This run uses the ASAP7 PDK with modified .lib files. The gates' delay, capacitance and power values were changed, so the results differ from those of the original ASAP7. The other PDK files (.lef, .gds, wire RC) are unchanged.

===== src/rtl/prod_burst_reducer.sv =====
// Burst reducer: requests one block read, folds BURST_LEN products into sum/max/count,
// and holds the result until taken. Optional idle timeout via `REDUCER_TIMEOUT_EN.
module prod_burst_reducer #(
    parameter int WIDTH          = 32,
    parameter int BURST_LEN      = 64,
    parameter int TIMEOUT_CYCLES = 16,
    localparam int SW            = WIDTH + $clog2(BURST_LEN),
    localparam int CW            = $clog2(BURST_LEN) + 1
) (
    input  logic             CLK,
    input  logic             RST_N,
    input  logic             EN_start,
    output logic             RDY_start,
    output logic             EN_blockRead,
    input  logic             VALID_memVal,
    input  logic [WIDTH-1:0] memVal_data,
    output logic             VALID_result,
    input  logic             EN_result,
    output logic [SW-1:0]    result_sum,
    output logic [WIDTH-1:0] result_max,
    output logic [CW-1:0]    result_beats,
    output logic             result_err
);

    typedef enum logic [1:0] {
        IDLE,
        REQ,
        COLLECT,
        DONE
    } state_t;

    state_t state_q, state_d;

    logic [SW-1:0]    sum_q;
    logic [WIDTH-1:0] max_q;
    logic [CW-1:0]    beats_q;
    logic             accept;
    logic             last_beat;
    logic             timeout;
    logic             start;

    assign start     = (state_q == IDLE) && EN_start;
    assign accept    = VALID_memVal && ((state_q == REQ) || (state_q == COLLECT));
    assign last_beat = accept && (beats_q == CW'(BURST_LEN - 1));

`ifdef REDUCER_TIMEOUT_EN
    localparam int TW = $clog2(TIMEOUT_CYCLES + 1);

    logic [TW-1:0] idle_q;
    logic          err_q;

    // A beat in the limit cycle wins, so only a non-valid cycle can time out.
    assign timeout = (state_q == COLLECT) && !VALID_memVal &&
                     (idle_q == TW'(TIMEOUT_CYCLES - 1));

    always_ff @(posedge CLK or negedge RST_N) begin
        if (!RST_N) begin
            idle_q <= '0;
            err_q  <= 1'b0;
        end else begin
            if (state_q != COLLECT || accept) begin
                idle_q <= '0;
            end else begin
                idle_q <= idle_q + TW'(1);
            end

            if (start) begin
                err_q <= 1'b0;
            end else if (timeout) begin
                err_q <= 1'b1;
            end
        end
    end

    assign result_err = err_q;
`else
    assign timeout    = 1'b0;
    assign result_err = 1'b0;
`endif

    // NOTE: sequential state uses non-blocking (<=) so every register samples pre-edge values.
    always_ff @(posedge CLK or negedge RST_N) begin
        if (!RST_N) begin
            state_q <= IDLE;
        end else begin
            state_q <= state_d;
        end
    end

    // NOTE: state_d gets a default before the case so no path infers a latch.
    always_comb begin
        state_d = state_q;
        unique case (state_q)
            IDLE:    if (EN_start) state_d = REQ;
            REQ:     state_d = last_beat ? DONE : COLLECT;
            COLLECT: if (last_beat || timeout) state_d = DONE;
            DONE:    if (EN_result) state_d = IDLE;
            default: state_d = IDLE;
        endcase
    end

    always_ff @(posedge CLK or negedge RST_N) begin
        if (!RST_N) begin
            sum_q   <= '0;
            max_q   <= '0;
            beats_q <= '0;
        end else if (start) begin
            sum_q   <= '0;
            max_q   <= '0;
            beats_q <= '0;
        end else if (accept) begin
            sum_q   <= sum_q + SW'(memVal_data);
            if (memVal_data > max_q) max_q <= memVal_data;
            beats_q <= beats_q + CW'(1);
        end
    end

    // Outputs are state decodes or registers only; nothing passes straight from inputs.
    assign RDY_start    = (state_q == IDLE);
    assign EN_blockRead = (state_q == REQ);
    assign VALID_result = (state_q == DONE);
    assign result_sum   = sum_q;
    assign result_max   = max_q;
    assign result_beats = beats_q;

endmodule


===== config.mk =====
export PLATFORM = asap7
export DESIGN_NAME = prod_burst_reducer
export DESIGN_NICKNAME = d
export VERILOG_FILES = /design/src/rtl/prod_burst_reducer.sv
export SDC_FILE = /design/constraint.sdc
export NUM_CORES = 1
export LEC_CHECK = 0
export ABC_AREA = 0
export BC_NLDM_LIB_FILES = /design/modified/asap7sc7p5t_AO_RVT_FF_nldm_211120.lib /design/modified/asap7sc7p5t_INVBUF_RVT_FF_nldm_220122.lib /design/modified/asap7sc7p5t_OA_RVT_FF_nldm_211120.lib /design/modified/asap7sc7p5t_SIMPLE_RVT_FF_nldm_211120.lib /design/modified/asap7sc7p5t_SEQ_RVT_FF_nldm_220123.lib
export BUFFER_PORTS_ARGS = -buffer_cell BUFx2_ASAP7_75t_R
export CORE_ASPECT_RATIO = 1.1
export CORE_UTILIZATION = 53
export CORNER = BC
export CTS_BUF_LIST = BUFx16f_ASAP7_75t_R
export CTS_CLUSTER_DIAMETER = 20
export CTS_CLUSTER_SIZE = 12
export DETAILED_ROUTE_END_ITERATION = 6
export PLACE_DENSITY_LB_ADDON = 0.05
export SLEW_MARGIN = 20
export SYNTH_ARGS = -nofsm -noshare
export SYNTH_HDL_FRONTEND = slang
export SYNTH_SLANG_ARGS = --single-unit
export TNS_END_PERCENT = 50

===== constraint.sdc =====
# times in ps, capacitances in fF
create_clock -name CLK -period 410 [get_ports CLK]
set_clock_uncertainty 10 [all_clocks]
set_input_delay 20.5 -clock CLK [delete_from_list [all_inputs] [get_ports CLK]]
set_output_delay 20.5 -clock CLK [all_outputs]
set_load 3 [all_outputs]

===== asap7_excerpts/config.mk =====
# From asap7/config.mk (excerpt)
# The design's config.mk overrides what is set with ?=.
export DONT_USE_CELLS          = *x1p*_ASAP7* *xp*_ASAP7*
export DONT_USE_CELLS          += SDF* ICG*
export IO_PLACER_H             ?= M4
export IO_PLACER_V             ?= M5
export MIN_ROUTING_LAYER       ?= M2
export MIN_CLK_ROUTING_LAYER   ?= M4
export MAX_ROUTING_LAYER       ?= M7

===== asap7_excerpts/tech.lef =====
# From asap7/lef/asap7_tech_1x_201209.lef (excerpt)
LAYER M2
  TYPE ROUTING ;
  DIRECTION HORIZONTAL ;
  WIDTH 0.018 ;
  PITCH 0.045 0.036 ;
END M2
LAYER M3
  TYPE ROUTING ;
  DIRECTION VERTICAL ;
  PITCH 0.036 ;
  WIDTH 0.018 ;
END M3
LAYER M4
  TYPE ROUTING ;
  DIRECTION HORIZONTAL ;
  PITCH 0.048 ;
  WIDTH 0.024 ;
END M4
LAYER M5
  TYPE ROUTING ;
  DIRECTION VERTICAL ;
  PITCH 0.048 ;
  WIDTH 0.024 ;
END M5
LAYER M6
  TYPE ROUTING ;
  DIRECTION HORIZONTAL ;
  PITCH 0.064 ;
  WIDTH 0.032 ;
END M6
LAYER M7
  TYPE ROUTING ;
  DIRECTION VERTICAL ;
  PITCH 0.064 ;
  WIDTH 0.032 ;
  TYPE ROUTING ;
  DIRECTION VERTICAL ;
END M7
# From asap7/lef/asap7sc7p5t_28_R_1x_220121a.lef (excerpt)
SITE asap7sc7p5t
  CLASS CORE ;
  SIZE 0.054 BY 0.270 ;
END asap7sc7p5t

===== asap7_excerpts/setRC.tcl =====
# From asap7/setRC.tcl (excerpt)
# Resistance in kohm and capacitance in fF, per um of wire. Final timing uses extracted values instead.
set_layer_rc -layer M2 -resistance 4.62311E-02 -capacitance 1.84542E-01
set_layer_rc -layer M3 -resistance 3.63251E-02 -capacitance 1.53955E-01
set_layer_rc -layer M4 -resistance 2.03083E-02 -capacitance 1.89434E-01
set_layer_rc -layer M5 -resistance 1.93005E-02 -capacitance 1.71593E-01
set_layer_rc -layer M6 -resistance 1.18619E-02 -capacitance 1.76146E-01
set_layer_rc -layer M7 -resistance 1.25311E-02 -capacitance 1.47030E-01
set_wire_rc -signal -resistance 3.23151E-02 -capacitance 1.73323E-01
set_wire_rc -clock -resistance 5.13971E-02 -capacitance 1.44549E-01

===== asap7_excerpts/modified/cells.lib =====
/* Modified .lib (not the original ASAP7 values) */
/* Excerpt of the modified library that the flow read. It holds, for a selection of cell families,
   the type with the most total area after synthesis (run 1). Some cells of the worst setup path
   after layout (run 1) are included. Delay tables are given for some arcs of that path, cut to the
   rows and columns near its slews and loads. Where several tables fit an arc's edges, the slowest
   sets its delay; tables that set no delay on this path are left out. Further tables are examples,
   with their first few index points only. All files have the units and conditions of the first.
   Everything else is left out. */
/* /design/modified/asap7sc7p5t_AO_RVT_FF_nldm_211120.lib (modified) */
library (asap7sc7p5t_AO_RVT_FF_nldm_211120) {
  delay_model : table_lookup;
  capacitive_load_unit (1,ff);
  leakage_power_unit : "1pW";
  time_unit : "1ps";
  voltage_unit : "1V";
  nom_voltage : 0.77;
  lu_table_template (delay_template_7x7_x1) {
    variable_1 : input_net_transition;
    variable_2 : total_output_net_capacitance;
  }
  cell (AO21x1_ASAP7_75t_R) {
    area : 0.08748;
    leakage_power () {
      value : 115.641;
    }
    pin (Y) {
      direction : output;
      function : "(A1 * A2) + (B)";
    }
    pin (A1) {
      direction : input;
      capacitance : 0.539407;
    }
    pin (A2) {
      direction : input;
      capacitance : 0.551731;
    }
    pin (B) {
      direction : input;
      capacitance : 0.551983;
    }
  }
  cell (AO221x1_ASAP7_75t_R) {
    area : 0.1458;
    pin (Y) {
      direction : output;
      function : "(A1 * A2) + (B1 * B2) + (C)";
      timing () {
        related_pin : "A1";
        timing_sense : positive_unate;
        timing_type : combinational;
        when : "(A2 * !B1 * !B2 * !C)";
        cell_rise (delay_template_7x7_x1) {
          index_1 ("5, 10, 20");
          index_2 ("0.72, 1.44");
          values ( \
            "25.0682, 28.2852", \
            "26.7537, 29.975", \
            "30.5762, 33.785" \
          );
        }
      }
      timing () {
        related_pin : "B2";
        timing_sense : positive_unate;
        timing_type : combinational;
        when : "(A1 * !A2 * B1 * !C)";
        cell_rise (delay_template_7x7_x1) {
          index_1 ("5, 10");
          index_2 ("0.72, 1.44, 2.88");
          values ( \
            "21.1417, 24.4233, 30.0422", \
            "22.2497, 25.5242, 31.1419" \
          );
        }
      }
    }
    pin (A1) {
      direction : input;
      capacitance : 0.456226;
    }
    pin (A2) {
      direction : input;
      capacitance : 0.426484;
    }
    pin (B1) {
      direction : input;
      capacitance : 0.496278;
    }
    pin (B2) {
      direction : input;
      capacitance : 0.4677;
    }
    pin (C) {
      direction : input;
      capacitance : 0.464938;
    }
  }
}
/* /design/modified/asap7sc7p5t_INVBUF_RVT_FF_nldm_220122.lib (modified) */
library (asap7sc7p5t_INVBUF_RVT_FF_nldm_211120) {
  lu_table_template (delay_template_7x7_x1) {
    variable_1 : input_net_transition;
    variable_2 : total_output_net_capacitance;
  }
  cell (BUFx2_ASAP7_75t_R) {
    area : 0.0729;
    leakage_power () {
      value : 130.468;
    }
    pin (Y) {
      direction : output;
      function : "A";
      timing () {
        related_pin : "A";
        timing_sense : positive_unate;
        timing_type : combinational;
        cell_rise (delay_template_7x7_x1) {
          index_1 ("5, 10");
          index_2 ("1.44, 2.88");
          values ( \
            "21.4311, 25.2935", \
            "24.0062, 27.8588" \
          );
        }
      }
    }
    pin (A) {
      direction : input;
      capacitance : 0.525108;
    }
  }
  cell (INVx1_ASAP7_75t_R) {
    area : 0.04374;
    leakage_power () {
      value : 35.2255;
    }
    pin (Y) {
      direction : output;
      function : "!A";
      timing () {
        related_pin : "A";
        timing_sense : negative_unate;
        timing_type : combinational;
        cell_rise (delay_template_7x7_x1) {
          index_1 ("20, 40");
          index_2 ("0.72, 1.44, 2.88");
          values ( \
            "13.8981, 18.4874, 25.7189", \
            "18.5322, 24.6179, 34.3051" \
          );
        }
      }
    }
    pin (A) {
      direction : input;
      capacitance : 0.806785;
    }
  }
}
/* /design/modified/asap7sc7p5t_OA_RVT_FF_nldm_211120.lib (modified) */
library (asap7sc7p5t_OA_RVT_FF_nldm_211120) {
  lu_table_template (delay_template_7x7_x1) {
    variable_1 : input_net_transition;
    variable_2 : total_output_net_capacitance;
  }
  power_lut_template (power_template_7x7_x1) {
    variable_1 : input_transition_time;
    variable_2 : total_output_net_capacitance;
  }
  cell (OAI21x1_ASAP7_75t_R) {
    area : 0.11664;
    leakage_power () {
      value : 83.3329;
    }
    pin (Y) {
      direction : output;
      function : "(!A1 * !A2) + (!B)";
      timing () {
        related_pin : "A1";
        timing_sense : negative_unate;
        timing_type : combinational;
        cell_rise (delay_template_7x7_x1) {
          index_1 ("5, 10");
          index_2 ("0.72, 1.44");
          values ( \
            "9.83509, 12.3067", \
            "11.7771, 14.2099" \
          );
        }
      }
      internal_power () {
        related_pin : "B";
        when : "(!A1 * A2)";
        rise_power (power_template_7x7_x1) {
          index_1 ("5, 10");
          index_2 ("0.72, 1.44");
          values ( \
            "0.224165, 0.2285", \
            "0.218972, 0.221588" \
          );
        }
      }
    }
    pin (A1) {
      direction : input;
      capacitance : 1.15247;
    }
    pin (A2) {
      direction : input;
      capacitance : 1.0034;
    }
    pin (B) {
      direction : input;
      capacitance : 1.28237;
    }
  }
}
/* /design/modified/asap7sc7p5t_SIMPLE_RVT_FF_nldm_211120.lib (modified) */
library (asap7sc7p5t_SIMPLE_RVT_FF_nldm_250407) {
  lu_table_template (delay_template_7x7) {
    variable_1 : input_net_transition;
    variable_2 : total_output_net_capacitance;
  }
  power_lut_template (power_template_7x7) {
    variable_1 : input_transition_time;
    variable_2 : total_output_net_capacitance;
  }
  cell (AND2x2_ASAP7_75t_R) {
    area : 0.08748;
    cell_leakage_power : 144.395;
    leakage_power () {
      value : 144.395;
    }
    pin (Y) {
      direction : output;
      function : "(A * B)";
    }
    pin (A) {
      direction : input;
      capacitance : 0.565527;
    }
    pin (B) {
      direction : input;
      capacitance : 0.577011;
    }
  }
  cell (AND4x1_ASAP7_75t_R) {
    area : 0.10206;
    pin (Y) {
      direction : output;
      function : "(A * B * C * D)";
      timing () {
        related_pin : "D";
        timing_sense : positive_unate;
        timing_type : combinational;
        cell_rise (delay_template_7x7) {
          index_1 ("20, 40");
          index_2 ("0.72, 1.44, 2.88, 5.76");
          values ( \
            "42.1834, 47.4323, 56.2271, 71.5189", \
            "44.7971, 50.1759, 59.1156, 74.5607" \
          );
        }
      }
    }
    pin (A) {
      direction : input;
      capacitance : 0.65759;
    }
    pin (B) {
      direction : input;
      capacitance : 0.613859;
    }
    pin (C) {
      direction : input;
      capacitance : 0.612111;
    }
    pin (D) {
      direction : input;
      capacitance : 0.630056;
    }
  }
  cell (MAJx2_ASAP7_75t_R) {
    area : 0.13122;
    cell_leakage_power : 210.489;
    leakage_power () {
      value : 210.489;
    }
    pin (Y) {
      direction : output;
      function : "(A * B) + (A * C) + (B * C)";
      timing () {
        related_pin : "C";
        timing_sense : positive_unate;
        timing_type : combinational;
        when : "(A * !B)";
        cell_rise (delay_template_7x7) {
          index_1 ("20, 40");
          index_2 ("1.44, 2.88, 5.76");
          values ( \
            "19.5665, 22.0792, 26.3646", \
            "22.4018, 24.9643, 29.3098" \
          );
        }
      }
    }
    pin (A) {
      direction : input;
      capacitance : 0.732699;
    }
    pin (B) {
      direction : input;
      capacitance : 1.38828;
    }
    pin (C) {
      direction : input;
      capacitance : 1.19554;
    }
  }
  cell (NAND2x1_ASAP7_75t_R) {
    area : 0.08748;
    cell_leakage_power : 67.181;
    leakage_power () {
      value : 67.181;
    }
    pin (Y) {
      direction : output;
      function : "(!A) + (!B)";
      timing () {
        related_pin : "A";
        timing_sense : negative_unate;
        timing_type : combinational;
        cell_rise (delay_template_7x7) {
          index_1 ("5, 10");
          index_2 ("0.72, 1.44");
          values ( \
            "10.6243, 13.3674", \
            "12.8698, 15.6292" \
          );
        }
      }
    }
    pin (A) {
      direction : input;
      capacitance : 1.07898;
    }
    pin (B) {
      direction : input;
      capacitance : 1.08055;
    }
  }
  cell (NOR2x1_ASAP7_75t_R) {
    area : 0.08748;
    cell_leakage_power : 78.9014;
    leakage_power () {
      value : 78.9014;
    }
    pin (Y) {
      direction : output;
      function : "(!A * !B)";
      timing () {
        related_pin : "A";
        timing_sense : negative_unate;
        timing_type : combinational;
        cell_rise (delay_template_7x7) {
          index_1 ("5, 10, 20");
          index_2 ("0.72, 1.44");
          values ( \
            "12.2873, 15.7083", \
            "14.4944, 18.0246", \
            "17.3378, 21.5468" \
          );
        }
      }
    }
    pin (A) {
      direction : input;
      capacitance : 1.11123;
    }
    pin (B) {
      direction : input;
      capacitance : 1.12627;
    }
  }
  cell (OR3x1_ASAP7_75t_R) {
    area : 0.08748;
    cell_leakage_power : 92.4645;
    leakage_power () {
      value : 92.4645;
    }
    pin (Y) {
      direction : output;
      function : "(A) + (B) + (C)";
      timing () {
        related_pin : "A";
        timing_sense : positive_unate;
        timing_type : combinational;
        cell_rise (delay_template_7x7) {
          index_1 ("5, 10");
          index_2 ("0.72, 1.44");
          values ( \
            "9.58611, 11.5835", \
            "10.9365, 12.9364" \
          );
        }
      }
    }
    pin (A) {
      direction : input;
      capacitance : 0.751749;
    }
    pin (B) {
      direction : input;
      capacitance : 0.705165;
    }
    pin (C) {
      direction : input;
      capacitance : 0.743208;
    }
  }
  cell (TIEHIx1_ASAP7_75t_R) {
    area : 0.04374;
    cell_leakage_power : 1.02052;
    leakage_power () {
      value : 1.02052;
    }
    pin (H) {
      direction : output;
      function : "1";
    }
  }
  cell (XNOR2x2_ASAP7_75t_R) {
    area : 0.16038;
    cell_leakage_power : 175.976;
    leakage_power () {
      value : 175.976;
    }
    pin (Y) {
      direction : output;
      function : "(A * B) + (!A * !B)";
      timing () {
        related_pin : "A";
        timing_sense : non_unate;
        timing_type : combinational;
        cell_rise (delay_template_7x7) {
          index_1 ("20, 40");
          index_2 ("1.44, 2.88");
          values ( \
            "30.1303, 32.9903", \
            "33.7971, 36.6568" \
          );
        }
      }
      internal_power () {
        related_pin : "B";
        rise_power (power_template_7x7) {
          index_1 ("5, 10");
          index_2 ("1.44, 2.88");
          values ( \
            "0.653443, 0.663755", \
            "0.6472, 0.656895" \
          );
        }
      }
    }
    pin (A) {
      direction : input;
      capacitance : 0.995661;
    }
    pin (B) {
      direction : input;
      capacitance : 0.933193;
    }
  }
}
/* /design/modified/asap7sc7p5t_SEQ_RVT_FF_nldm_220123.lib (modified) */
library (asap7sc7p5t_SEQ_RVT_FF_nldm_220123) {
  lu_table_template (delay_template_7x7) {
    variable_1 : input_net_transition;
    variable_2 : total_output_net_capacitance;
  }
  power_lut_template (passive_power_template_7x1) {
    variable_1 : input_transition_time;
  }
  cell (DFFASRHQNx1_ASAP7_75t_R) {
    area : 0.37908;
    leakage_power () {
      value : 263.126;
    }
    pin (QN) {
      direction : output;
      function : "IQN";
      timing () {
        related_pin : "CLK";
        timing_sense : non_unate;
        timing_type : rising_edge;
        cell_fall (delay_template_7x7) {
          index_1 ("10, 20");
          index_2 ("1.44, 2.88");
          values ( \
            "43.2372, 49.7433", \
            "46.1171, 52.6321" \
          );
        }
      }
    }
    pin (CLK) {
      direction : input;
      capacitance : 0.402522;
      internal_power () {
        when : "(!D * !RESETN * !SETN * !QN)";
        rise_power (passive_power_template_7x1) {
          index_1 ("5, 10, 20");
          values ( \
            "0.190665, 0.187906, 0.185234" \
          );
        }
      }
    }
    pin (D) {
      direction : input;
      capacitance : 0.498743;
    }
    pin (RESETN) {
      direction : input;
      capacitance : 0.642327;
    }
    pin (SETN) {
      direction : input;
      capacitance : 0.931568;
    }
    ff (IQN,IQNN) {
      clear : "!SETN";
      clocked_on : "CLK";
      next_state : "!D";
      preset : "!RESETN";
    }
  }
}

# results with the modified .lib
After elaboration in Yosys (flattened, before gate mapping)
Index checks and enable logic that the tools add are counted.
{"block": "classes", "addsub": 2, "order_cmp": 1, "eq_ne": 7, "muxes": 12, "n_reduce_logical": 9}
{"cell": "$mux 32", "count": 3}
{"cell": "$mux 38", "count": 2}
{"cell": "$add 38x32->38", "count": 1}
{"cell": "$gt 32x32->1", "count": 1}
{"cell": "$mux 7", "count": 2}
{"cell": "$pmux 2 s4", "count": 1}
{"cell": "$add 7x1->7 const B", "count": 1}
{"cell": "$eq 7x6->1 const B", "count": 1}
{"cell": "$mux 2", "count": 3}
{"cell": "$eq 2x2->1 const B", "count": 2}
{"cell": "$ne 2x2->1 const B", "count": 2}
{"cell": "$reduce_bool 2->1", "count": 2}
{"cell": "$logic_and 1x1->1", "count": 3}
{"cell": "$reduce_and 3->1", "count": 1}
{"cell": "$eq 2x1->1 const B", "count": 1}
{"cell": "$logic_not 2->1", "count": 1}
{"cell": "$ne 2x1->1 const B", "count": 1}
{"cell": "$reduce_and 2->1", "count": 1}
{"cell": "$logic_or 1x1->1", "count": 1}
{"cell": "$mux 1", "count": 1}
{"block": "totals", "regBits": 79, "inputBits": 37, "out_inout_bits": 81, "wordCells": 35}

Longest topological paths before layout
Gate-level depths: netlist (run 1).
{"block": "logic_depth", "ltp_word": 6, "ltp_mapped": 13, "depth_no_buf": 13}

Worst setup path before layout (run 1)
Ideal clock, no wire load.
{"block": "synth_path", "path_kind": "reg2reg", "start": "register sum_q[0] (netlist: result_sum[0])", "end": "register sum_q[34] (netlist: result_sum[34])", "setup_ps": 15.4, "arrival_time_ps": 463.3, "required_ps": 384.6, "slack_ps": -78.7, "stages_incl_launch_ff": 14, "n_path_buf": 0, "period_less_slack_ps": 488.7, "cell_sequence": "DFFASRHQNx1 INVx1 AND2x2 FAx1 INVx1 MAJx2 AO221x1 AND3x4 AO221x1 AND3x2 AO221x2 AND4x1 XNOR2x2 AND2x4"}
{"block": "synth_between", "elab_chain_cells": 3}
{"element": "start, declared", "line": "34", "rtl": "logic [SW-1:0] sum_q;"}
{"element": "start signal, assigned", "line": "112", "rtl": "sum_q <= sum_q + SW'(memVal_data);"}
{"element": "$add 38x32->38", "line": "112"}
{"element": "$mux 38", "line": "111", "rtl": "end else if (accept) begin"}
{"element": "$mux 38", "line": "107", "rtl": "end else if (start) begin"}
Every way passes these cells. The select of a mux whose other input is x is not followed.
A chain may end at the register's enable or synchronous reset.

Worst setup path in the final report (run 1)
Ends and elaborated chain as after synthesis.

Use of the excerpt's cells after synthesis (run 1)
{"cell_type": "DFFASRHQNx1", "count": 79, "area_um2": 29.947}
{"cell_type": "OAI21x1", "count": 64, "area_um2": 7.465}
{"cell_type": "XNOR2x2", "count": 46, "area_um2": 7.377}
{"cell_type": "AO21x1", "count": 71, "area_um2": 6.211}
{"cell_type": "AND2x2", "count": 59, "area_um2": 5.161}
{"cell_type": "INVx1", "count": 98, "area_um2": 4.287}
{"cell_type": "MAJx2", "count": 26, "area_um2": 3.412}
{"cell_type": "NAND2x1", "count": 33, "area_um2": 2.887}
{"cell_type": "BUFx2", "count": 38, "area_um2": 2.770}
{"cell_type": "AO221x1", "count": 13, "area_um2": 1.895}
{"cell_type": "AND4x1", "count": 18, "area_um2": 1.837}
{"cell_type": "OR3x1", "count": 14, "area_um2": 1.225}
{"cell_type": "NOR2x1", "count": 5, "area_um2": 0.437}
{"cell_type": "TIEHIx1", "count": 1, "area_um2": 0.044}
{"cell_type": "types not in the excerpt (33)", "count": 257, "area_um2": 30.181}
{"cell_type": "total", "count": 822, "area_um2": 105.136}

Worst setup path after layout (run 1), arc by arc
With extracted wires. A load is pins plus wire; the timer also models wire resistance, so a delay can differ from the table's value at that load.
{"block": "layout_path_start", "path_kind": "reg2reg", "launch_clk_at_ps": 63.3}
{"cell_type": "DFFASRHQNx1", "pins": "CLK->QN", "edges": "rise->fall", "input_wire_delay_ps": 0.0, "input_transition_ps": 15.2, "load_cap_fF": 2.28, "arc_delay_ps": 48.5}
{"cell_type": "INVx2", "pins": "A->Y", "edges": "fall->rise", "input_wire_delay_ps": 0.1, "input_transition_ps": 24.9, "load_cap_fF": 1.85, "arc_delay_ps": 15.7}
{"cell_type": "AND2x4", "pins": "A->Y", "edges": "rise->rise", "input_wire_delay_ps": 0.1, "input_transition_ps": 18.9, "load_cap_fF": 2.41, "arc_delay_ps": 29.5}
{"cell_type": "FAx1", "pins": "A->CON", "edges": "rise->fall", "input_wire_delay_ps": 0.2, "input_transition_ps": 14.0, "load_cap_fF": 1.55, "arc_delay_ps": 16.1}
{"cell_type": "INVx1", "pins": "A->Y", "edges": "fall->rise", "input_wire_delay_ps": 0.1, "input_transition_ps": 25.8, "load_cap_fF": 1.26, "arc_delay_ps": 19.0}
{"cell_type": "MAJx2", "pins": "C->Y", "edges": "rise->rise", "input_wire_delay_ps": 0.1, "input_transition_ps": 22.6, "load_cap_fF": 1.50, "arc_delay_ps": 20.0}
{"cell_type": "AO221x1", "pins": "B2->Y", "edges": "rise->rise", "input_wire_delay_ps": 0.1, "input_transition_ps": 9.9, "load_cap_fF": 1.91, "arc_delay_ps": 27.3}
{"cell_type": "AND3x4", "pins": "C->Y", "edges": "rise->rise", "input_wire_delay_ps": 0.2, "input_transition_ps": 21.1, "load_cap_fF": 1.52, "arc_delay_ps": 39.6}
{"cell_type": "AO221x1", "pins": "A1->Y", "edges": "rise->rise", "input_wire_delay_ps": 0.2, "input_transition_ps": 15.1, "load_cap_fF": 0.79, "arc_delay_ps": 29.0}
{"cell_type": "AND3x2", "pins": "C->Y", "edges": "rise->rise", "input_wire_delay_ps": 0.1, "input_transition_ps": 12.7, "load_cap_fF": 1.53, "arc_delay_ps": 40.1}
{"cell_type": "AO221x2", "pins": "B2->Y", "edges": "rise->rise", "input_wire_delay_ps": 0.1, "input_transition_ps": 19.0, "load_cap_fF": 3.18, "arc_delay_ps": 33.6}
{"cell_type": "AND4x1", "pins": "D->Y", "edges": "rise->rise", "input_wire_delay_ps": 0.4, "input_transition_ps": 20.6, "load_cap_fF": 1.87, "arc_delay_ps": 50.1}
{"cell_type": "XNOR2x2", "pins": "A->Y", "edges": "rise->rise", "input_wire_delay_ps": 0.1, "input_transition_ps": 32.9, "load_cap_fF": 1.21, "arc_delay_ps": 32.0}
{"cell_type": "AND2x4", "pins": "B->Y", "edges": "rise->rise", "input_wire_delay_ps": 0.1, "input_transition_ps": 10.7, "load_cap_fF": 0.55, "arc_delay_ps": 24.9}
{"block": "layout_path_end", "arrival_time_ps": 490.6, "required_ps": 448.5, "slack_ps": -42.1}

# results with the modified .lib
==> results of run 1 <==
[metal layers]
| layer | vias up | GRT usage (%) | wire length, um |
|---|---|---|---|
| M7 | - | 0 | 0 |
| M6 | 0 | 0 | 0 |
| M5 | 0 | 2.47 | 56 |
| M4 | 64 | 2.49 | 230 |
| M3 | 514 | 23.5 | 1220 |
| M2 | 4792 | 27.5 | 953 |
| M1 | 3316 | - | - |
[logic make-up (layout without fill, tap and decap cells)]
family | count (synthesis) | after routing
simple gates | 207 | 207
xor+xnor | 70 | 70
buf+inv | 156 | 357
other cells | 2 | 80
compound gates | 281 | 282
fa+ha+maj | 27 | 27
flops | 79 | 79
[worst register-to-register path, stage delays in order, from the launching register on]
cell and delay [ps]:
DFFASRHQNx1_ASAP7_75t_R 48, INVx2_ASAP7_75t_R 16, AND2x4_ASAP7_75t_R 30, FAx1_ASAP7_75t_R 16, INVx1_ASAP7_75t_R 19, MAJx2_ASAP7_75t_R 20, AO221x1_ASAP7_75t_R 27, AND3x4_ASAP7_75t_R 40
AO221x1_ASAP7_75t_R 29, AND3x2_ASAP7_75t_R 40, AO221x2_ASAP7_75t_R 34, AND4x1_ASAP7_75t_R 50, XNOR2x2_ASAP7_75t_R 32, AND2x4_ASAP7_75t_R 25
[stage by stage]
stage	utilization (%)	power, mW
3_3_place_gp	63.5	2.12
4_1_cts	66.3	2.47
6_report	66.6	2.48
3_5_place_dp	63.5	2.13
2_1_floorplan	-	1.73
5_1_grt	66.6	2.59
[what timing repair did]
action,4_1_cts,5_1_grt
cloned,4,2
gates resized for setup,12,8
pin swaps,14,7
setup buffers,4,2
endpoints found under the hold margin,45,0
endpoints found under the setup margin,46,47
hold buffers,17,0
[area by class of cell]
type,instances,area (um2)
timing repair buffer,240,19.7
clock inverter,7,0.539
multi-input combinational,586,65.9
sequential,79,29.9
inverter,101,4.49
tie,80,3.50
fill,1175,65.2
tap,108,3.15
clock buffer,9,2.89
[power groups by stage]
stage          Sequential (mW)  Clock, mW  Combinational, mW
2_1_floorplan            0.443          0               1.29
3_3_place_gp             0.442          0               1.68
3_5_place_dp             0.443          0               1.69
4_1_cts                  0.440      0.307               1.73
5_1_grt                  0.452      0.317               1.82
6_report                 0.440      0.304               1.74
[flip-flops by register name, summed over array words and instances, names as in the netlist]
| signal | cells |
|---|---|
| state_q | 2 |
| result_beats | 7 |
| result_sum | 38 |
| result_max | 32 |
[worst min-delay path by stage]
stage | cells past startpoint | endpoint | from | slack [ps]
finish | 3 | result_max[20] | memVal_data[20] | 3
global route | 3 | result_max[20] | memVal_data[20] | 0.08
CTS | 3 | result_max[20] | memVal_data[20] | 0.5
detailed placement | 2 | state_q[1] | EN_result | 30
global placement | 2 | state_q[1] | EN_result | 30
floorplan | 0 | result_beats[0] | RST_N | -7
[cell usage after synthesis (6+ instances only)]
library cell              n  area (um2)
AND2x2_ASAP7_75t_R       59        5.16
AND3x1_ASAP7_75t_R       51        4.46
AND4x1_ASAP7_75t_R       18        1.84
AO21x1_ASAP7_75t_R       71        6.21
AO221x1_ASAP7_75t_R      13        1.90
AO22x1_ASAP7_75t_R       16        2.10
AOI21x1_ASAP7_75t_R      11        1.28
AOI22x1_ASAP7_75t_R       6       0.875
BUFx2_ASAP7_75t_R        38        2.77
BUFx3_ASAP7_75t_R         7       0.612
DFFASRHQNx1_ASAP7_75t_R  79        29.9
INVx1_ASAP7_75t_R        98        4.29
MAJx2_ASAP7_75t_R        26        3.41
NAND2x1_ASAP7_75t_R      33        2.89
OA211x2_ASAP7_75t_R      27        3.15
OA21x2_ASAP7_75t_R       55        5.61
OAI21x1_ASAP7_75t_R      64        7.46
OR2x2_ASAP7_75t_R        12        1.05
OR3x1_ASAP7_75t_R        14        1.22
OR4x1_ASAP7_75t_R         6       0.612
XNOR2x2_ASAP7_75t_R      46        7.38
XOR2x2_ASAP7_75t_R       24        3.85
==> metrics.md, run 1 <==
| Metric | Value |
|---|---|
| Status | `finished, violations left` |
| Violated checks | `setup timing` |
| Cell count after placement | `1165` |
| Floorplan die area | `between 200 and 300 um2` |
| Maximum clock path buffer count | `2` |
| Post-layout nets | `about 1100` |
| Leak pwr | `102 nW` |
| Remaining global-route overflow | `0` |
| H-tree lvl count | `3` |
| Data required time at the worst endpoint | `about 450 ps` |
| Clock Pin Slew Worst Setup and Hold Paths | `between 15 and 20 ps` |
| Row Count | `between 50 and 60` |
| Setup repair after global routing missed its margin | `true` |
| Biggest fanout along the worst timing path | `4` |
| Vias in the first global route | `~8000` |
| Final HPWL DP | `~1.9 mm` |
| Number of cells on the critical path | `13` |
| Post-detailed-route via-to-cell ratio | `around 7.2` |
| Clock Power Share | `between 10 and 15%` |
| Final setup vio count | `44` |
| Post-placement worst setup slack | `-44.6 ps` |
| Largest voltage drop on the vdd net | `roughly 4.8 mV` |
| Clock sink count | `just under 80` |
| Internal power summed over all cells | `between 1 and 1.5 mW` |
| Delay of the slowest critical-path stage | `between 50 and 60 ps` |
| Overall die height | `around 17 um` |
| Power density over the cells | `19100 mW/mm2` |
| Cells along the critical path | `INVx2 > AND2x4 > FAx1 > INVx1 > MAJx2 > AO221x1 > AND3x4 > AO221x1 > AND3x2 > AO221x2 > AND4x1 > XNOR2x2 > AND2x4` |
| Final TNS setup | `-960 ps` |
| Top flip-flop cell by instance count after synthesis | `DFFASRHQNx1_ASAP7_75t_R` |
| Initial cell density of the core | `a little over half` |
| Proportion of total power due to net switching | `around 50%` |
| Cell Count, Final, Fillers Out | `around 1200` |
| Residual antenna-violating net count after detailed routing | `0` |
| Reg-to-reg slack, setup | `-42 ps` |
| Reg-to-Reg Start | `result_sum[0]` |
| Final GP Congestion | `about 0.6` |
| Combinational family with the most area after synthesis | `compound AO/OA/AOI/OAI gates` |
| Routed via count | `a little under 9000` |
| Area share of fa/ha/maj cells after synthesis | `around 3.4%` |
| Wire length of the first global-routing pass | `between 3 and 4 mm` |
| Port-buffer cells | `between 100 and 150` |
| Fraction of layout cells with a size suffix above 1 | `a little under half` |
| Worst Hold Class | `in -> reg` |
| Slew headroom | `a little over two fifths` |
| Final-report max-slew violation count | `0` |
| Compound-cell area share of the yosys netlist | `between 30% and 40%` |
| Ratio of final minimum period to clock period | `110%` |
| Area of all placed cells without fillers | `about 130 um2` |
| Detail-routed net length per standard cell | `2.03 um` |
| Total detailed-routing wirelength | `roughly 2.5 mm` |
| Post-placement cell area | `about 120 um2` |
| Synthesis warning total | `1` |
| Area Growth Syn to Fin | `23.7%` |
| Top library cells by usage in the layout, fill and taps aside | `BUFx2_ASAP7_75t_R, INVx1_ASAP7_75t_R, BUFx3_ASAP7_75t_R, DFFASRHQNx1_ASAP7_75t_R, TIEHIx1_ASAP7_75t_R` |
| Die extent in x | `~15 um` |
| Fraction of the mapped netlist area in simple logic gates | `between 10% and 20%` |
| XOR/XNOR Fraction of Synth Area | `10.7%` |
| Cell type group with the largest total delay on the critical path | `simple AND/OR/NAND/NOR gates` |
| Top Ports | `between 100 and 150` |
| Worst skew pair latency | `~65 ps` |
| Count of cell types in the netlist | `47` |
| Combined buffer and inverter count along the critical path | `2` |
| Hold Violations, Final | `0` |
| Mean instance size in the synthesized netlist | `approximately 0.13 um2` |
| Startpoint types | `register` |
| Most frequent standard cell in the layout excluding fill and tap cells | `BUFx2_ASAP7_75t_R` |
| Power spent charging and discharging nets | `1.25 mW` |
| Overall routing resource usage | `11.5%` |
| Clock buffers created by TritonCTS | `9` |
| Minimum period implied by the final worst setup slack | `approximately 450 ps` |
| Maximum number of pins on one net before global-route repair | `37` |
| Final worst slack | `-42.1 ps` |
| Capture point of the worst path | `result_sum[34]` |
| Crit Path Class | `reg -> reg` |
| Worst R2R End | `result_sum[34]` |
| Max cap viols | `0` |
| TritonCTS clock tree | `done` |
| #FFs+latches synth | `between 70 and 80` |
| Drc violations | `0` |
| Sequential share of power | `17.7%` |
| Count of inserted antenna diode cells | `0` |
| Fmax | `about 2200 MHz` |
| Critical path startpoint | `result_sum[0]` |
| Number of optimization iterations in the first detailed-route pass | `4` |
| Buffer type at the clock tree root | `BUFx16f_ASAP7_75t_R` |
| Master of the slowest instance on the critical path | `AND4x1_ASAP7_75t_R` |
| Worst-case reg-to-reg path depth | `13` |
| Worst hold-check slack | `2.84 ps` |
| Post-Syn Area | `roughly 110 um2` |
| Fraction of synthesis flops using an asynchronous set or reset pin | `100%` |
| Core region area | `~200 um2` |
| Sequential-to-total area share from yosys stat | `about 28%` |
| Comb power frac | `around 70%` |
| Number of instances in the synthesized netlist | `between 800 and 900` |
| Transition time of the tightest slew-check pin | `about 180 ps` |
| Worst EP arrival | `491 ps` |
| DRT iter0 DRCs | `about 220` |
| Crit. End Element | `register` |
Note: power is estimated with default switching activity, not from simulation.
==> inputs of run 2 (changes only) <==
Settings changed: CORE_UTILIZATION 53 to 64.
Clock period 410 ps to 550 ps, I/O delays scaled along.
# results with the modified .lib
==> metrics.md, run 2 (synthesized netlist as in run 1, its figures left out) <==
| Metric | Value |
|---|---|
| Row Count | `49 (-9.3%)` |
| Number of filler instances in the final layout | `876 (-25%)` |
| M2 WL | `800 um (-16%)` |
| Top Layer Used | `M6` |
| DRT iter0 DRCs | `209 (-2.8%)` |
| Count of cells along the worst hold path | `2 (-1)` |
| Master of the slowest instance on the critical path | `AND4x1_ASAP7_75t_R` |
| Drc violations | `0 (unchanged)` |
| Worst-case reg-to-reg path depth | `13 (unchanged)` |
| Fraction of layout cells with a size suffix above 1 | `43.0% (-4.6 points)` |
| Reg-to-Reg Start | `result_sum[0]` |
| Residual antenna-violating net count after detailed routing | `0 (unchanged)` |
| Minimum period implied by the final worst setup slack | `502 ps (+49.9 ps)` |
| Max reg flops | `38 (unchanged)` |
| Initial cell density of the core | `65.4% (+12 points)` |
| Most frequent standard cell in the layout excluding fill and tap cells | `BUFx2_ASAP7_75t_R` |
| Clock buffers created by TritonCTS | `9 (unchanged)` |
| Post-cts gate resize count | `0 (-12)` |
| Area of the multi-input gates | `65.6 um2 (-0.49%)` |
| Routed via count | `8521 (-1.9%)` |
| Delay of the slowest critical-path stage | `52 ps (+2 ps)` |
| Post-detailed-route via-to-cell ratio | `7.64 (+6.4%)` |
| Worst hold-check slack | `2.49 ps (-0.352 ps)` |
| Setup repair after global routing missed its margin | `false` |
| Fmax | `1990 MHz (-9.9%)` |
| Number of optimization iterations in the first detailed-route pass | `4 (unchanged)` |
| Floorplan die area | `220 um2 (-15%)` |
| Area occupied by registers | `29.9 um2 (unchanged)` |
| Area Growth Syn to Fin | `16.1%` |
| Power density over the cells | `14300 mW/mm2 (-25%)` |
| Hold_sp | `memVal_data[30]` |
| Final HPWL DP | `1.79 mm (-3.5%)` |
| Top library cells by usage in the layout, fill and taps aside | `BUFx2_ASAP7_75t_R, INVx1_ASAP7_75t_R, DFFASRHQNx1_ASAP7_75t_R, TIEHIx1_ASAP7_75t_R, AO21x1_ASAP7_75t_R` |
| Max cap viols | `0 (unchanged)` |
| Post-layout nets | `1052 (-7.3%)` |
| Data required time at the worst endpoint | `588 ps (+139 ps)` |
| Maximum clock path buffer count | `2 (unchanged)` |
| Worst EP arrival | `540 ps (+49 ps)` |
| H-tree lvl count | `3 (unchanged)` |
| Crit. End Element | `register` |
| Largest voltage drop on the vdd net | `3.50 mV (-27%)` |
| Clock sink count | `79 (unchanged)` |
| Crit Path Class | `reg -> reg` |
| TritonCTS clock tree | `done` |
| Leak pwr | `91.6 nW (-10%)` |
| Startpoint types | `register` |
| Final-report max-slew violation count | `0 (unchanged)` |
| Count of inserted antenna diode cells | `0 (unchanged)` |
| Hold Violations, Final | `0 (unchanged)` |
| Maximum number of pins on one net before global-route repair | `49 (+32%)` |
| Overall routing resource usage | `13.2% (+1.7 points)` |
| Transition time of the tightest slew-check pin | `171 ps (-8.30 ps)` |
| Wire length of the first global-routing pass | `3.78 mm (-2.9%)` |
| Final GP Congestion | `0.606 (+1.2%)` |
| Vias in the first global route | `7839 (-0.013%)` |
| Final setup vio count | `0 (-100%)` |
| Length of routed M4 wiring | `302 um (+31%)` |
| Worst Hold Class | `in -> reg` |
| Routed wire length on M3 | `1.22 mm (about the same)` |
| Buffer type at the clock tree root | `BUFx16f_ASAP7_75t_R` |
| Top Ports | `118 (unchanged)` |
| Worst skew pair latency | `65 ps (about the same)` |
| Status | `finished, final reports clean` |
| Post-layout utilization of the core | `75.9% (+9.3 points)` |
| Final TNS setup | `0 ps (+960 ps)` |
| Clock Pin Slew Worst Setup and Hold Paths | `15 ps (about the same)` |
| Ratio of final minimum period to clock period | `91.3% (-19 points)` |
| Overall die height | `15.4 um (-7.9%)` |
| Cells along the critical path | `INVx1 > AND2x2 > FAx1 > INVx1 > MAJx2 > AO221x1 > AND3x4 > AO221x1 > AND3x2 > AO221x2 > AND4x1 > XNOR2x2 > AND2x4` |
| Total detailed-routing wirelength | `2.39 mm (-2.8%)` |
| Slew headroom | `46.6% (+2.6 points)` |
| Reg-to-reg slack, setup | `48 ps (+90 ps)` |
| Die extent in x | `14.2 um (-7.8%)` |
| Hold-critical path endpoint | `result_max[30]` |
| Biggest fanout along the worst timing path | `5 (+1)` |
| Port-buffer cells | `116 (unchanged)` |
| Detail-routed net length per standard cell | `2.14 um (+5.3%)` |
| Worst R2R End | `result_sum[34]` |
| Post-route total power | `1.75 mW (-30%)` |
| Remaining global-route overflow | `0 (unchanged)` |
| Core region area | `161 um2 (-18%)` |
-- run 2: metal layers --
metal,vias to the layer above,track usage [%]
M5,2,3.31
M6,0,0
M4,71,3.18
M1,3147,-
M3,628,27.4
M7,-,0
M2,4673,30.3
-- run 2: cell type report --
type,instances,area share [%]
tie,80,2.87
multi-input combinational,585,53.7
clock inverter,4,0.239
sequential,79,24.5
inverter,101,3.66
clock buffer,11,2.89
tap,98,2.34
timing repair buffer,158,9.74
-- run 2: worst max-delay path: cells and delay by family, from the launching register on --
family                   cells  cell delay [ps]
buffers and inverters        2               47
AO/OA/AOI/OAI                3              101
adder cells (fa/ha/maj)      2               40
XOR/XNOR                     1               34
flip-flops                   1               46
AND/OR/NAND/NOR              5              206
-- run 2: through the flow --
step                      instances  area (um2)  worst slack, ps
after floorplan                 900         109             61.3
after global placement         1068         116             64.2
after detailed placement       1068         116             57.5
after CTS                      1116         122             52.0
after global routing           1116         122             36.1
final                          1116         122             48.0
-- run 2: worst max-delay path by stage --
stage	startpoint	end	cells past startpoint
after floorplan	result_sum[0]	result_sum[34]	13
after global placement	result_sum[0]	result_sum[34]	13
after detailed placement	result_sum[0]	result_sum[34]	13
after CTS	result_sum[0]	result_sum[34]	13
after global routing	result_sum[0]	result_sum[34]	13
final	result_sum[0]	result_sum[34]	13
-- run 2: power by group --
part | internal, mW | leakage, nW | switching (mW)
Sequential | 0.207 | 12.5 | 0.141
Clock | 0.155 | 5.59 | 0.0907
Combinational | 0.486 | 73.5 | 0.669
Total | 0.848 | 91.6 | 0.902
-- run 2: repair_timing --
| action | 4_1_cts | 5_1_grt |
|---|---|---|
| setup buffers | 0 | 0 |
| endpoints found under the hold margin | 64 | 0 |
| hold buffers | 33 | 0 |
